<file path="src/rtl/rotate_sequencer.sv">
// Two-requester rotate sequencer: round-robin accepts 0-7 left-rotate requests and
// walks each amount through the external one-hot shifter one stage per cycle.
module rotate_sequencer #(
  parameter int unsigned CNT_W = 16
) (
  input  logic             clk,
  input  logic             rst,
  input  logic             req_a_valid,
  output logic             req_a_ready,
  input  logic [7:0]       req_a_data,
  input  logic [2:0]       req_a_amt,
  input  logic             req_b_valid,
  output logic             req_b_ready,
  input  logic [7:0]       req_b_data,
  input  logic [2:0]       req_b_amt,
  output logic             res_valid,
  input  logic             res_ready,
  output logic [7:0]       res_data,
  output logic             res_id,
  output logic [7:0]       shf_in,
  output logic [2:0]       shf_ctrl,
  input  logic [7:0]       shf_out,
  output logic             busy,
  output logic [CNT_W-1:0] done_cnt
);

  typedef enum logic [1:0] {StIdle, StRun, StDone} state_e;

  state_e           r_state;
  logic [7:0]       r_work;
  logic [2:0]       r_rem;
  logic             r_res_id;
  logic             r_last_grant;
  logic [CNT_W-1:0] r_done_cnt;

  logic       w_any_valid;
  logic       w_grant;
  logic       w_accept;
  logic [7:0] w_sel_data;
  logic [2:0] w_sel_amt;
  logic [2:0] w_stage;
  logic [2:0] w_rem_next;

  assign w_any_valid = (r_state == StIdle) && (req_a_valid || req_b_valid);

  // Grant 0 = A, 1 = B; on contention the side not served last wins.
  always_comb begin
    w_grant = 1'b0;
    if (req_a_valid && req_b_valid) begin
      w_grant = ~r_last_grant;
    end else if (req_b_valid) begin
      w_grant = 1'b1;
    end
  end

  assign w_accept    = w_any_valid;
  assign req_a_ready = w_any_valid && !w_grant;
  assign req_b_ready = w_any_valid && w_grant;
  assign w_sel_data  = w_grant ? req_b_data : req_a_data;
  assign w_sel_amt   = w_grant ? req_b_amt : req_a_amt;

  // Largest remaining stage first; one stage per RUN cycle.
  always_comb begin
    w_stage = 3'b000;
    if (r_rem[2]) begin
      w_stage = 3'b100;
    end else if (r_rem[1]) begin
      w_stage = 3'b010;
    end else if (r_rem[0]) begin
      w_stage = 3'b001;
    end
  end

  assign w_rem_next = r_rem & ~w_stage;

  always_ff @(posedge clk or posedge rst) begin
    if (rst) begin
      r_state      <= StIdle;
      r_work       <= 8'h00;
      r_rem        <= 3'b000;
      r_res_id     <= 1'b0;
      r_last_grant <= 1'b1;
      r_done_cnt   <= '0;
    end else begin
      case (r_state)
        StIdle: begin
          if (w_accept) begin
            r_work       <= w_sel_data;
            r_rem        <= w_sel_amt;
            r_res_id     <= w_grant;
            r_last_grant <= w_grant;
            r_state      <= (w_sel_amt != 3'b000) ? StRun : StDone;
          end
        end
        StRun: begin
          r_work <= shf_out;
          r_rem  <= w_rem_next;
          if (w_rem_next == 3'b000) begin
            r_state <= StDone;
          end
        end
        StDone: begin
          if (res_ready) begin
            r_done_cnt <= r_done_cnt + {{(CNT_W-1){1'b0}}, 1'b1};
            r_state    <= StIdle;
          end
        end
        default: r_state <= StIdle;
      endcase
    end
  end

  assign shf_in    = r_work;
  assign shf_ctrl  = (r_state == StRun) ? w_stage : 3'b000;
  assign res_valid = (r_state == StDone);
  assign res_data  = r_work;
  assign res_id    = r_res_id;
  assign busy      = (r_state != StIdle);
  assign done_cnt  = r_done_cnt;

endmodule
</file>
<file path="config.mk">
export PLATFORM = asap7
export DESIGN_NAME = rotate_sequencer
export DESIGN_NICKNAME = d
export VERILOG_FILES = /design/src/rtl/rotate_sequencer.sv
export SDC_FILE = /design/constraint.sdc
export NUM_CORES = 1
export LEC_CHECK = 0
export ABC_AREA = 1
export BUFFER_PORTS_ARGS = -buffer_cell BUFx4_ASAP7_75t_R
export CELL_PAD_IN_SITES_DETAIL_PLACEMENT = 1
export CELL_PAD_IN_SITES_GLOBAL_PLACEMENT = 1
export CORE_MARGIN = 1
export CORE_UTILIZATION = 30
export CORNER = TC
export CTS_CLUSTER_SIZE = 30
export DETAILED_ROUTE_END_ITERATION = 16
export PLACE_DENSITY_LB_ADDON = 0.1
export RECOVER_POWER = 50
export SLEW_MARGIN = 20
export SYNTH_ARGS = -nofsm -noshare
export SYNTH_HDL_FRONTEND = slang
export SYNTH_SLANG_ARGS = --single-unit
</file>
<file path="constraint.sdc">
# times in ps, capacitances in fF
create_clock -name clk -period 500 [get_ports clk]
set_input_delay 100 -clock clk [delete_from_list [all_inputs] [get_ports clk]]
set_output_delay 100 -clock clk [all_outputs]
set_load 1 [all_outputs]
</file>
==> Yosys cells after proc, flatten, opt, wreduce, memory -nomap -nowiden <==
Cells that the tools add are included.
{ "op_classes": {"n_addsub": 1, "n_bitwise": 3, "reduce_logical": 15, "n_mux": 17, "n_eq_ne": 5} }
{ "ops": {"columns": ["operator", "count"], "rows": [
  ["adder 16 x 1 -> 16 bit, second input constant", 1],
  ["2-to-1 mux 8 bit", 2],
  ["case mux 8 bit (2 select lines)", 1],
  ["2-to-1 mux 3 bit", 4],
  ["2-to-1 mux 2 bit", 5],
  ["case mux 2 bit (3 select lines)", 1],
  ["case mux 3 bit (2 select lines)", 1],
  ["AND reduction 2 bit", 3],
  ["logical AND 1 bit", 4],
  ["inequality test 2 bit, second input constant", 2],
  ["nonzero test 2 bit", 2],
  ["AND 3 bit", 1],
  ["logical NOT 3 bit", 1],
  ["2-to-1 mux 1 bit", 3],
  ["NOT 3 bit", 1],
  ["AND reduction 3 bit", 1],
  ["nonzero test 3 bit", 1],
  ["equality test 2 x 1 -> 1 bit, second input constant", 1],
  ["equality test 2 bit, second input constant", 1],
  ["logical NOT 2 bit", 1],
  ["inequality test 2 x 1 -> 1 bit, second input constant", 1],
  ["logical NOT 1 bit", 1],
  ["logical OR 1 bit", 1],
  ["NOT 1 bit", 1]
]} }
{ "totals": {"in_bits": 35, "ff_bits": 31, "output_inout_bits": 40, "wordCells": 47} }

==> Longest topological paths before layout <==
Gate-level depths: netlist of run 1.
{ "depth": {"ltp_word": 8, "depth_mapped": 9} }

==> Least setup slack after synthesis of run 1 <==
Ideal clock, no wire load.
{ "synth_path": {"path_type": "input-to-output", "startpoint": "in req_a_valid", "endpoint": "out req_a_ready", "t_required_ps": 400.0, "arrival_ps": 194.7, "stages": 4, "setup_slack_ps": 205.3, "n_path_buf": 1, "cell_sequence": "INVx1 -> OAI21x1 -> BUFx6f -> AND2x2"} }
{ "synth_between": {"elab_chain_cells": 4, "elab_cells_between_ends": 6, "cone_classes": "mux (1); reduce/logical (5)"} }
{ "synth_rtl": {"columns": ["element", "line_no", "text"], "rows": [
  ["start, declared", "8", "input logic req_a_valid,"],
  ["logical AND 1 bit", "49", "if (req_a_valid && req_b_valid) begin"],
  ["2-to-1 mux 1 bit", "49", null],
  ["logical NOT 1 bit", "57", "assign req_a_ready = w_any_valid && !w_grant;"],
  ["logical AND 1 bit *", "57", null],
  ["end, declared", "9", "output logic req_a_ready,"]
]} }
Every way passes the cells marked *; elsewhere a longest branch is shown, timed or not.

==> Worst setup path after layout of run 1 <==
{ "layout_path": {"startpoint": "reg r_state[0]", "endpoint": "out req_a_ready"} }
{ "layout_between": {"elab_chain_cells": 3} }
{ "layout_rtl": {"columns": ["element", "line_no", "text"], "rows": [
  ["start, declared", "29", "state_e r_state;"],
  ["start signal, assigned", "78", "r_state <= StIdle;"],
  ["start signal, assigned", "92", "r_state <= (w_sel_amt != 3'b000) ? StRun : StDone;"],
  ["start signal, assigned", "99", "r_state <= StDone;"],
  ["logical NOT 2 bit", "44", "assign w_any_valid = (r_state == StIdle) && (req_a_valid || req_b_valid);"],
  ["logical AND 1 bit", "44", null],
  ["logical AND 1 bit", "57", null]
]} }
Every way passes these cells.

==> metrics.md, run 1 <==
| Metric | Value |
|---|---|
| Flops & latches, synth | `31` |
| Clk_skew | `4.425 ps` |
| Area Growth Syn to Fin | `33.25%` |
| Most frequent cells in the layout | `BUFx4 (74), NAND2x1 (50), INVx1 (43), DFFASRHQNx1 (31), TIEHIx1 (31)` |
| Final worst path period share | `81.67%` |
| Reg2Reg Depth | `7` |
| Unrepaired setup endpoints after global routing | `false` |
| Fin crit period | `408.4 ps` |
| DRT iter0 DRCs | `30` |
| Drt pass-1 iters | `2` |
| Worst endpoint required time | `approximately 400 ps` |
| Post_cts resized | `0` |
| DRC Markers | `0` |
| Share of cells above drive strength 1 | `31.75%` |
| Data arrival time of the worst path | `slightly above 300 ps` |
| I/O pin total | `75` |
| Clk sinks | `31` |
| Worst-path clk slew | `between 20 and 30 ps` |
| First-pass GRT wire length | `1.071 mm` |
| Max VDD drop | `2.940 mV` |
| Status | `complete, no violations` |
| GRT Overall Usage | `roughly 5.6%` |
| Startpoint types | `flop` |
| Crit-path leading delay family | `simple AND/OR/NAND/NOR gates` |
| Most common cell after layout, fill and taps aside | `BUFx4` |
| Die height | `12.15 um` |
| Post-synth ARST share | `100.0%` |
| Syn_area_per_cell | `0.1288 sq um` |
| Largest net degree at the start of global routing | `22` |
| YS warnings | `1` |
| Crit Path Class | `reg -> out` |
| Sum Neg Setup Slack | `0 ps` |
| Clock Tree Root | `BUFx2` |
| DP HPWL | `535.8 um` |
| Synth Flop Type | `DFFASRHQNx1` |
| # hold bufs at CTS | `0` |
| Sequential fraction of the synthesis area | `38.02%` |
| Final slew viol count | `0` |
| Full die area | `between 100 and 150 sq um` |
| Vias per cell | `between 5 and 6` |
| Wirelength per Cell | `approximately 1.5 um` |
| Clk buf depth | `2` |
| Number of H-tree levels | `2` |
| Hold path depth | `1` |
| TritonCTS clock tree | `done` |
| Fmax | `2.449 GHz` |
| Max stage delay on crit path | `between 90 and 100 ps` |
| N_diodes | `0` |
| Cell variety after synth | `29` |
| Critical Path, Cell by Cell | `AND2x4 -> INVx1 -> NOR2x1 -> AND2x2 -> BUFx4` |
| Leak Pwr | `0.03125 uW` |
| DIE WIDTH | `12.15 um` |
| Max Cap Viol | `0` |
| Synthesized area | `between 30 and 40 sq um` |
| Crit. End Element | `output port` |
| Hold_ws | `65.25 ps` |
| CP max FO | `12` |
| Final GP Congestion | `0.5153` |
| Final hold viol count | `0` |
| Worst hold path class | `reg -> reg` |
| Later-pin clock latency in the skew report | `a little over 50 ps` |
| Total wire length | `about 630 um` |
| Vias in the first global route | `about 2300` |
| GRT overflow | `0` |
| P per Cell Area | `roughly 10000 mW/mm^2` |
| Final setup fails | `0` |
| CP max-delay cell | `DFFASRHQNx1` |
| Starting Density | `30.64%` |
| Critical Path Stages | `5` |
| Syn Inst Count | `between 200 and 250` |
| Row cnt | `37` |
| Core outline area | `between 100 and 150 sq um` |
| Via count | `between 2000 and 2500` |
| Nets@finish | `approximately 370` |
| TritonCTS buffer count | `5` |
| Layout filler cell count | `664` |
| Setup repair bufs after CTS | `0` |
| Worst-Margin Slew | `between 150 and 200 ps` |
| Worst slew margin | `between 40% and 50%` |
| Detail Route Antenna Nets | `0` |
| IO buf count | `74` |
| Worst Path Buf+Inv | `2` |
registers in the layout (all words and copies together) (netlist names):
register / cells
r_rem: 3
r_last_grant: 1
res_id: 1
done_cnt: 16
res_data: 8
r_state: 2
synth_stat cells, types with 2 or more instances:
| cell type | n | area [sq um] |
|---|---|---|
| NAND2x1 | 50 | 4.374 |
| NOR2x1 | 17 | 1.487 |
| AND3x1 | 5 | 0.4374 |
| INVx1 | 42 | 1.837 |
| BUFx6f | 3 | 0.4374 |
| AO21x1 | 27 | 2.362 |
| BUFx2 | 11 | 0.8019 |
| NOR2x2 | 2 | 0.2916 |
| DFFASRHQNx1 | 31 | 11.75 |
| INVx4 | 3 | 0.2624 |
| AOI21x1 | 5 | 0.5832 |
| XOR2x2 | 11 | 1.764 |
| OAI21x1 | 8 | 0.9331 |
| NOR3x2 | 2 | 0.5832 |
| OA21x2 | 2 | 0.2041 |
| XOR2x1 | 2 | 0.3499 |
| NAND3x1 | 5 | 0.8019 |
| AND2x2 | 3 | 0.2624 |
layer usage:
layer  global-route usage [%]  wire [um]  vias to the layer above
M4                      2.177         40                       54
M6                          0          0                        0
M2                      10.63        229                     1135
M5                      3.307         60                        0
M1                          -          -                      877
M7                          0          0                        -
M3                      11.47        303                       91
final cells by class:
class                           instances  area (sq um)  share of cell area (%)
Timing Repair Buffer                   75         7.625                   18.51
Clock buffer                            7        0.7436                   1.805
Inverter                               46         2.114                   5.133
Tap cell                               74         2.158                   5.239
Sequential cell                        31         11.75                   28.53
Multi-Input combinational cell        147         15.44                   37.49
Tie cell                               31         1.356                   3.292
kinds of logic (layout without fill, tap and decap cells):
group / Yosys count / after routing / share of synthesized area, %
compound gates: 44 / 44 / 14.01
other cells: 1 / 31 / 0.1415
simple gates: 90 / 90 / 29.72
flops: 31 / 31 / 38.02
xor+xnor: 13 / 13 / 6.840
buf+inv: 61 / 128 / 11.27
worst register-to-register path: cells and delay by family, from the launching register on:
kind | cells | stage delay [ps]
AND/OR/NAND/NOR | 5 | 173
buffers and inverters | 1 | 18
flip-flops | 1 | 94
AO/OA/AOI/OAI | 1 | 8
report_power, final:
part | internal (uW) | total [uW] | switching [uW]
Combinational | 117 | 234 | 116
Sequential | 102 | 122 | 20.3
Clock | 25.2 | 50.2 | 24.9
Total | 244 | 406 | 162
worst paths after layout:
kind / end / from / slack [ps]
worst max-delay path: req_a_ready / r_state[0] / 92
worst min-delay path: done_cnt[12] / done_cnt[12] / 65
worst max register to register: r_state[0] / r_state[1] / 192
max in group asynchronous: res_data[0] / rst / 301
worst min register to register: done_cnt[12] / done_cnt[12] / 65
min in group asynchronous: done_cnt[2] / rst / 92
stage by stage:
stage	utilization [%]	total power [uW]	area [sq um]	instances	setup WS, ps
finish	40.83	405.9	41.19	411	91.64
global route	40.83	427.8	41.19	411	73.82
global placement	40.34	364.8	40.69	404	126.1
floorplan	-	304.3	32.22	270	205.3
detailed placement	40.34	366.4	40.69	404	123.8
CTS	41.08	416.5	41.44	411	78.43
No activity file was read; power rests on OpenSTA's default activity.
==> run 2: changes to the inputs <==
==> constraint.sdc (replaced) <==
# times in ps, capacitances in fF
create_clock -name clk -period 330 [get_ports clk]
set_input_delay 66 -clock clk [delete_from_list [all_inputs] [get_ports clk]]
set_output_delay 66 -clock clk [all_outputs]
set_load 1 [all_outputs]
==> run 2 against run 1 <==
  * Clock-buffer cell count unchanged
  * Power grew 57%
  * Clock skew decreased by 0.12 ps
  * Final cell count increased by 1.9%
  * Clock power is 61% higher
  * Sequential share of layout area decreased by 0.53 points
  * Via count rose by 0.93%
  * Utilization up 0.77 points
  * Critical path depth is the same
  * Critical path type unchanged
==> metrics.md, run 2 (synthesis gave the netlist of run 1 again) <==
| Metric | Value |
|---|---|
| DIE WIDTH | `12.15 um (unchanged)` |
| Max Cap Viol | `0 (unchanged)` |
| Final setup fails | `0 (unchanged)` |
| Crit Path Class | `reg -> out (unchanged)` |
| Clk buf depth | `2 (unchanged)` |
| GRT Overall Usage | `5.792% (was 5.608%)` |
| Max VDD drop | `3.360 mV (was 2.940 mV)` |
| Hold_ws | `38.81 ps (was 65.25 ps)` |
| Starting Density | `30.64% (unchanged)` |
| CP max FO | `5 (was 12)` |
| Post_cts resized | `0 (unchanged)` |
| Final GP Congestion | `0.5142 (was 0.5153)` |
| Detail Route Antenna Nets | `0 (unchanged)` |
| Leak Pwr | `0.03226 uW (was 0.03125 uW)` |
| Max stage delay on crit path | `94 ps (was 95 ps)` |
| Clock Tree Root | `BUFx2 (unchanged)` |
| Wirelength per Cell | `1.568 um (was 1.543 um)` |
| GRT overflow | `0 (unchanged)` |
| Worst-Margin Slew | `159.9 ps (was 168.4 ps)` |
| Startpoint types | `flop (unchanged)` |
| Critical path endpoint | `req_a_ready (unchanged)` |
| DP HPWL | `547.5 um (was 535.8 um)` |
| DRC Markers | `0 (unchanged)` |
| Sum Neg Setup Slack | `0 ps (unchanged)` |
| Worst slew margin | `50.02% (was 47.37%)` |
| First-pass GRT wire length | `1.084 mm (was 1.071 mm)` |
| Vias per cell | `5.196 (was 5.248)` |
| Post-layout util | `41.60% (was 40.83%)` |
| Total length of routed M3 wires | `313 um (was 303 um)` |
| Worst Setup SP | `r_state[1] (was r_state[0])` |
| Full die area | `147.6 sq um (unchanged)` |
| Final worst path period share | `96.56%` |
| Max FFs per register | `16 (unchanged)` |
| M4 wire length | `37 um (was 40 um)` |
| Final hold viol count | `0 (unchanged)` |
| CP max-delay cell | `DFFASRHQNx1 (unchanged)` |
| Worst hold path class | `in -> reg (was reg -> reg)` |
| Core outline area | `100.9 sq um (unchanged)` |
| Data arrival time of the worst path | `253 ps (was 308 ps)` |
| Routed M2 length | `242 um (was 229 um)` |
| Clk_skew | `4.303 ps (was 4.425 ps)` |
| N_diodes | `0 (unchanged)` |
| TritonCTS clock tree | `done (unchanged)` |
| Area Growth Syn to Fin | `35.75% (was 33.25%)` |
| Drt pass-1 iters | `3 (was 2)` |
| Most common cell after layout, fill and taps aside | `BUFx4 (unchanged)` |
| Reg2Reg Depth | `5 (was 7)` |
| Share of cells above drive strength 1 | `33.62% (was 31.75%)` |
| Later-pin clock latency in the skew report | `53 ps (was 51 ps)` |
| Fin crit period | `about 320 ps` |
| Largest net degree at the start of global routing | `19 (was 22)` |
| Most frequent cells in the layout | `BUFx4 (74), NAND2x1 (51), INVx1 (42), DFFASRHQNx1 (31), TIEHIx1 (31) (was BUFx4 (74), NAND2x1 (50), INVx1 (43), DFFASRHQNx1 (31), TIEHIx1 (31))` |
| Final slew viol count | `0 (unchanged)` |
| Vias in the first global route | `2326 (was 2328)` |
| Die height | `12.15 um (unchanged)` |
| Status | `complete, no violations (unchanged)` |
| P per Cell Area | `15170 mW/mm^2 (was 9855 mW/mm^2)` |
| TritonCTS buffer count | `5 (unchanged)` |
| Via count | `2177 (was 2157)` |
| Worst endpoint required time | `264 ps (was 400 ps)` |
| Final Cell Area | `41.96 sq um (was 41.19 sq um)` |
| Footprint of the multi-input gates | `15.44 sq um (unchanged)` |
| Total wire length | `657 um (was 634 um)` |
| Register area | `11.75 sq um (unchanged)` |
| Layout filler cell count | `682 (was 664)` |
| Worst r2r dst | `done_cnt[12] (was r_state[0])` |
| Area after DPL | `41.04 sq um (was 40.69 sq um)` |
| Unrepaired setup endpoints after global routing | `false (unchanged)` |
| Clk sinks | `31 (unchanged)` |
| R2R Setup Slk | `46 ps (was 192 ps)` |
| Worst-path clk slew | `32 ps (was 29 ps)` |
| Nets@finish | `379 (was 372)` |
| Number of H-tree levels | `2 (unchanged)` |
| Row cnt | `37 (unchanged)` |
| DRT iter0 DRCs | `39 (was 30)` |
| RR Startpoint | `r_state[0] (was r_state[1])` |
| I/O pin total | `75 (unchanged)` |
| Critical Path, Cell by Cell | `AND2x4 -> INVx4 -> NOR2x2 -> AND2x2 -> BUFx4 (was AND2x4 -> INVx1 -> NOR2x1 -> AND2x2 -> BUFx4)` |
| Fmax | `3.138 GHz` |
| IO buf count | `74 (unchanged)` |
| Crit. End Element | `output port (unchanged)` |
[run 2: what timing repair did]
| action | 4_1_cts | 5_1_grt |
|---|---|---|
| endpoints found under the hold margin | 0 | 0 |
| setup endpoints to repair | 1 | 2 |
| hold buffers | 0 | 0 |
| setup buffers | 2 | 1 |
[run 2: routing by layer]
metal / part of all wire [%] / track usage [%]
M7: 0 / 0
M6: 0 / 0
M5: 9.7 / 3.780
M4: 5.6 / 2.177
M3: 48 / 11.49
M2: 37 / 11.14
[run 2: worst max-delay path: cells and delay by family, from the launching register on]
family,cells,cell delay (ps)
flops,1,94
simple gates,3,68
buf+inv,2,36
[run 2: per-stage QoR]
stage	total power, uW	setup slack (ps)	cells
2_1_floorplan	461.0	77.42	270
6_report	636.6	11.34	419
4_1_cts	648.0	5.611	418
5_1_grt	668.2	0.1754	419
3_5_place_dp	561.3	56.81	408
3_3_place_gp	560.1	59.67	408
[run 2: layout make-up]
class	instances	area share, %
Clock buffer	7	1.772
Tie cell	31	3.231
Multi-Input combinational cell	147	36.80
Sequential cell	31	28.01
Tap cell	74	5.142
Timing Repair Buffer	82	19.74
Inverter	46	5.142
Clock inverter	1	0.1737
[run 2: worst min-delay path by stage]
stage                         to  depth (start not counted)    startpoint  slack [ps]
CTS                  res_data[0]                          3    shf_out[0]          38
floorplan           done_cnt[12]                          1  done_cnt[12]          64
finish               res_data[0]                          3    shf_out[0]          39
global route         res_data[0]                          3    shf_out[0]          35
global placement    done_cnt[12]                          1  done_cnt[12]          68
detailed placement  done_cnt[12]                          1  done_cnt[12]          69
[run 2: power breakdown]
part,total [uW],internal (uW),switching [uW]
Combinational,374,190,184
Sequential,182,154,28.0
Clock,80.6,39.3,41.2
==> run 3: changes to the inputs <==
--- a/config.mk
+++ b/config.mk
@@ -6,7 +6,7 @@
 export NUM_CORES = 1
 export LEC_CHECK = 0
 export ABC_AREA = 1
-export BUFFER_PORTS_ARGS = -buffer_cell BUFx4_ASAP7_75t_R
+export BUFFER_PORTS_ARGS = -buffer_cell BUFx2_ASAP7_75t_R
 export CELL_PAD_IN_SITES_DETAIL_PLACEMENT = 1
 export CELL_PAD_IN_SITES_GLOBAL_PLACEMENT = 1
 export CORE_MARGIN = 1
==> run 3 against run 2 <==
  * Fmax up 2.5%
  * Non-clock buffer count unchanged
  * Hold slack worse by 1.4 ps
  * Utilization down 2.5 points
  * Power down 9.2%
  * Combinational power down 7.8%
  * Clock power down 34%
  * Design area down 6.0%
  * Final cell count down 0.48%
  * Sequential cell count unchanged
==> metrics.md, run 3 (synthesis gave the netlist of run 1 again) <==
| Metric | Value |
|---|---|
| Wirelength per Cell | `1.532 um (was 1.568 um)` |
| Final setup fails | `0 (unchanged)` |
| Routed M2 length | `240 um (was 242 um)` |
| Vias per cell | `5.269 (was 5.196)` |
| Fin crit period | `310.7 ps (was 318.7 ps)` |
| Crit. End Element | `output port (unchanged)` |
| Final hold viol count | `0 (unchanged)` |
| # hold bufs at CTS | `0 (unchanged)` |
| Area after DPL | `38.86 sq um (was 41.04 sq um)` |
| Fmax | `3.218 GHz (was 3.138 GHz)` |
| Max VDD drop | `3.547 mV (was 3.360 mV)` |
| Total length of routed M3 wires | `298 um (was 313 um)` |
| Final worst path period share | `94.16% (was 96.56%)` |
| Unrepaired setup endpoints after global routing | `false (unchanged)` |
| Core outline area | `100.9 sq um (unchanged)` |
| Sum Neg Setup Slack | `0 ps (unchanged)` |
| Leak Pwr | `0.02717 uW (was 0.03226 uW)` |
| Full die area | `147.6 sq um (unchanged)` |
| GRT Overall Usage | `5.399% (was 5.792%)` |
| Most common cell after layout, fill and taps aside | `BUFx2 (was BUFx4)` |
| DRT iter0 DRCs | `53 (was 39)` |
| Clock Tree Root | `BUFx2 (unchanged)` |
| Worst-path clk slew | `27 ps (was 32 ps)` |
| Worst hold path class | `in -> reg (unchanged)` |
| Data arrival time of the worst path | `245 ps (was 253 ps)` |
| Footprint of the multi-input gates | `15.44 sq um (unchanged)` |
| Layout filler cell count | `669 (was 682)` |
| Clk buf depth | `2 (unchanged)` |
| Register area | `11.75 sq um (unchanged)` |
| M4 wire length | `47 um (was 37 um)` |
| Max FFs per register | `16 (unchanged)` |
| Worst endpoint required time | `264 ps (about the same)` |
| Critical Path, Cell by Cell | `AND2x4 -> INVx4 -> NOR2x2 -> AND2x2 -> BUFx2 (was AND2x4 -> INVx4 -> NOR2x2 -> AND2x2 -> BUFx4)` |
| Final GP Congestion | `0.5178 (was 0.5142)` |
| Largest net degree at the start of global routing | `32 (was 19)` |
| Share of cells above drive strength 1 | `33.24% (was 33.62%)` |
| N_diodes | `0 (unchanged)` |
| Starting Density | `30.64% (unchanged)` |
| Drt pass-1 iters | `3 (unchanged)` |
| Vias in the first global route | `2294 (was 2326)` |
| Nets@finish | `379 (unchanged)` |
| DP HPWL | `523.6 um (was 547.5 um)` |
| CP max-delay cell | `DFFASRHQNx1 (unchanged)` |
| Total wire length | `639 um (was 657 um)` |
| TritonCTS buffer count | `5 (unchanged)` |
| Detail Route Antenna Nets | `0 (unchanged)` |
| Clk_skew | `4.290 ps (was 4.303 ps)` |
| CP max FO | `5 (unchanged)` |
| Via count | `2197 (was 2177)` |
| First-pass GRT wire length | `1.023 mm (was 1.084 mm)` |
| Max Cap Viol | `0 (unchanged)` |
| IO buf count | `74 (unchanged)` |
| P per Cell Area | `14650 mW/mm^2 (was 15170 mW/mm^2)` |
| GRT overflow | `0 (unchanged)` |
| Number of H-tree levels | `2 (unchanged)` |
| DIE WIDTH | `12.15 um (unchanged)` |
| Final slew viol count | `0 (unchanged)` |
| Die height | `12.15 um (unchanged)` |
| Most frequent cells in the layout | `BUFx2 (81), NAND2x1 (51), INVx1 (42), DFFASRHQNx1 (31), TIEHIx1 (31) (was BUFx4 (74), NAND2x1 (51), INVx1 (42), DFFASRHQNx1 (31), TIEHIx1 (31))` |
| Worst slew margin | `54.32% (was 50.02%)` |
| Worst-Margin Slew | `146.2 ps (was 159.9 ps)` |
| Clk sinks | `31 (unchanged)` |
| I/O pin total | `75 (unchanged)` |
| Later-pin clock latency in the skew report | `49 ps (was 53 ps)` |
| Row cnt | `37 (unchanged)` |
| DRC Markers | `0 (unchanged)` |
| TritonCTS clock tree | `done (unchanged)` |
| Status | `complete, no violations (unchanged)` |
| Max stage delay on crit path | `95 ps (was 94 ps)` |
| Final Cell Area | `39.44 sq um (was 41.96 sq um)` |
| Startpoint types | `flop (unchanged)` |
| Area Growth Syn to Fin | `27.59% (was 35.75%)` |
| Crit Path Class | `reg -> out (unchanged)` |
==> run 3: final timing paths <==
kind,startpoint,end,slack (ps),cells past startpoint
max,r_state[1],req_a_ready,19,5
min,shf_out[0],res_data[0],37,3
max reg2reg,r_state[1],done_cnt[12],46,5
min reg2reg,done_cnt[12],done_cnt[12],66,1
max in group asynchronous,rst,r_last_grant,197,3
min in group asynchronous,rst,done_cnt[2],60,3
==> run 3: worst max-delay path, delay by kind of cell, from the launching register on <==
family | cells | cell delay, ps
simple gates | 3 | 69
flops | 1 | 95
buf+inv | 2 | 31
==> run 3: metal layers <==
| layer | vias up | global-route usage [%] | part of all wire [%] |
|---|---|---|---|
| M1 | 890 | - | - |
| M7 | - | 0 | 0 |
| M3 | 96 | 10.83 | 47 |
| M6 | 0 | 0 | 0 |
| M4 | 50 | 2.257 | 7.4 |
| M5 | 0 | 3.113 | 8.3 |
| M2 | 1161 | 10.39 | 38 |
==> run 3: final cells by class <==
type	instances	area share, %
Multi-Input combinational cell	147	39.15
Sequential cell	31	29.80
Clock buffer	6	1.109
Tie cell	31	3.438
Timing Repair Buffer	82	15.56
Inverter	46	5.471
Tap cell	74	5.471
==> run 3: through the flow <==
step | setup slack (ps) | utilization, % | cells | hold slack (ps) | power, uW
6_report | 19.26 | 39.10 | 417 | 37.45 | 577.7
5_1_grt | 10.01 | 39.10 | 417 | 35.17 | 609.1
4_1_cts | 4.256 | 38.95 | 413 | 36.24 | 579.5
3_5_place_dp | 58.91 | 38.52 | 407 | 66.82 | 527.1
3_3_place_gp | 63.89 | 38.52 | 407 | 67.48 | 525.8
2_1_floorplan | 77.42 | - | 270 | 63.53 | 461.0
==> run 3: power breakdown <==
group	leakage, uW	internal, uW	switching (uW)
sequential	0.00546	154	25.8
combinational	0.0213	158	187
clock	0.000409	18.5	34.5
total	0.0272	330	247
==> run 3: repair_timing <==
item,CTS,global route
setup buffers,0,4
hold endpoints to repair,0,0
resized for setup,0,0
setup endpoints to repair,0,1
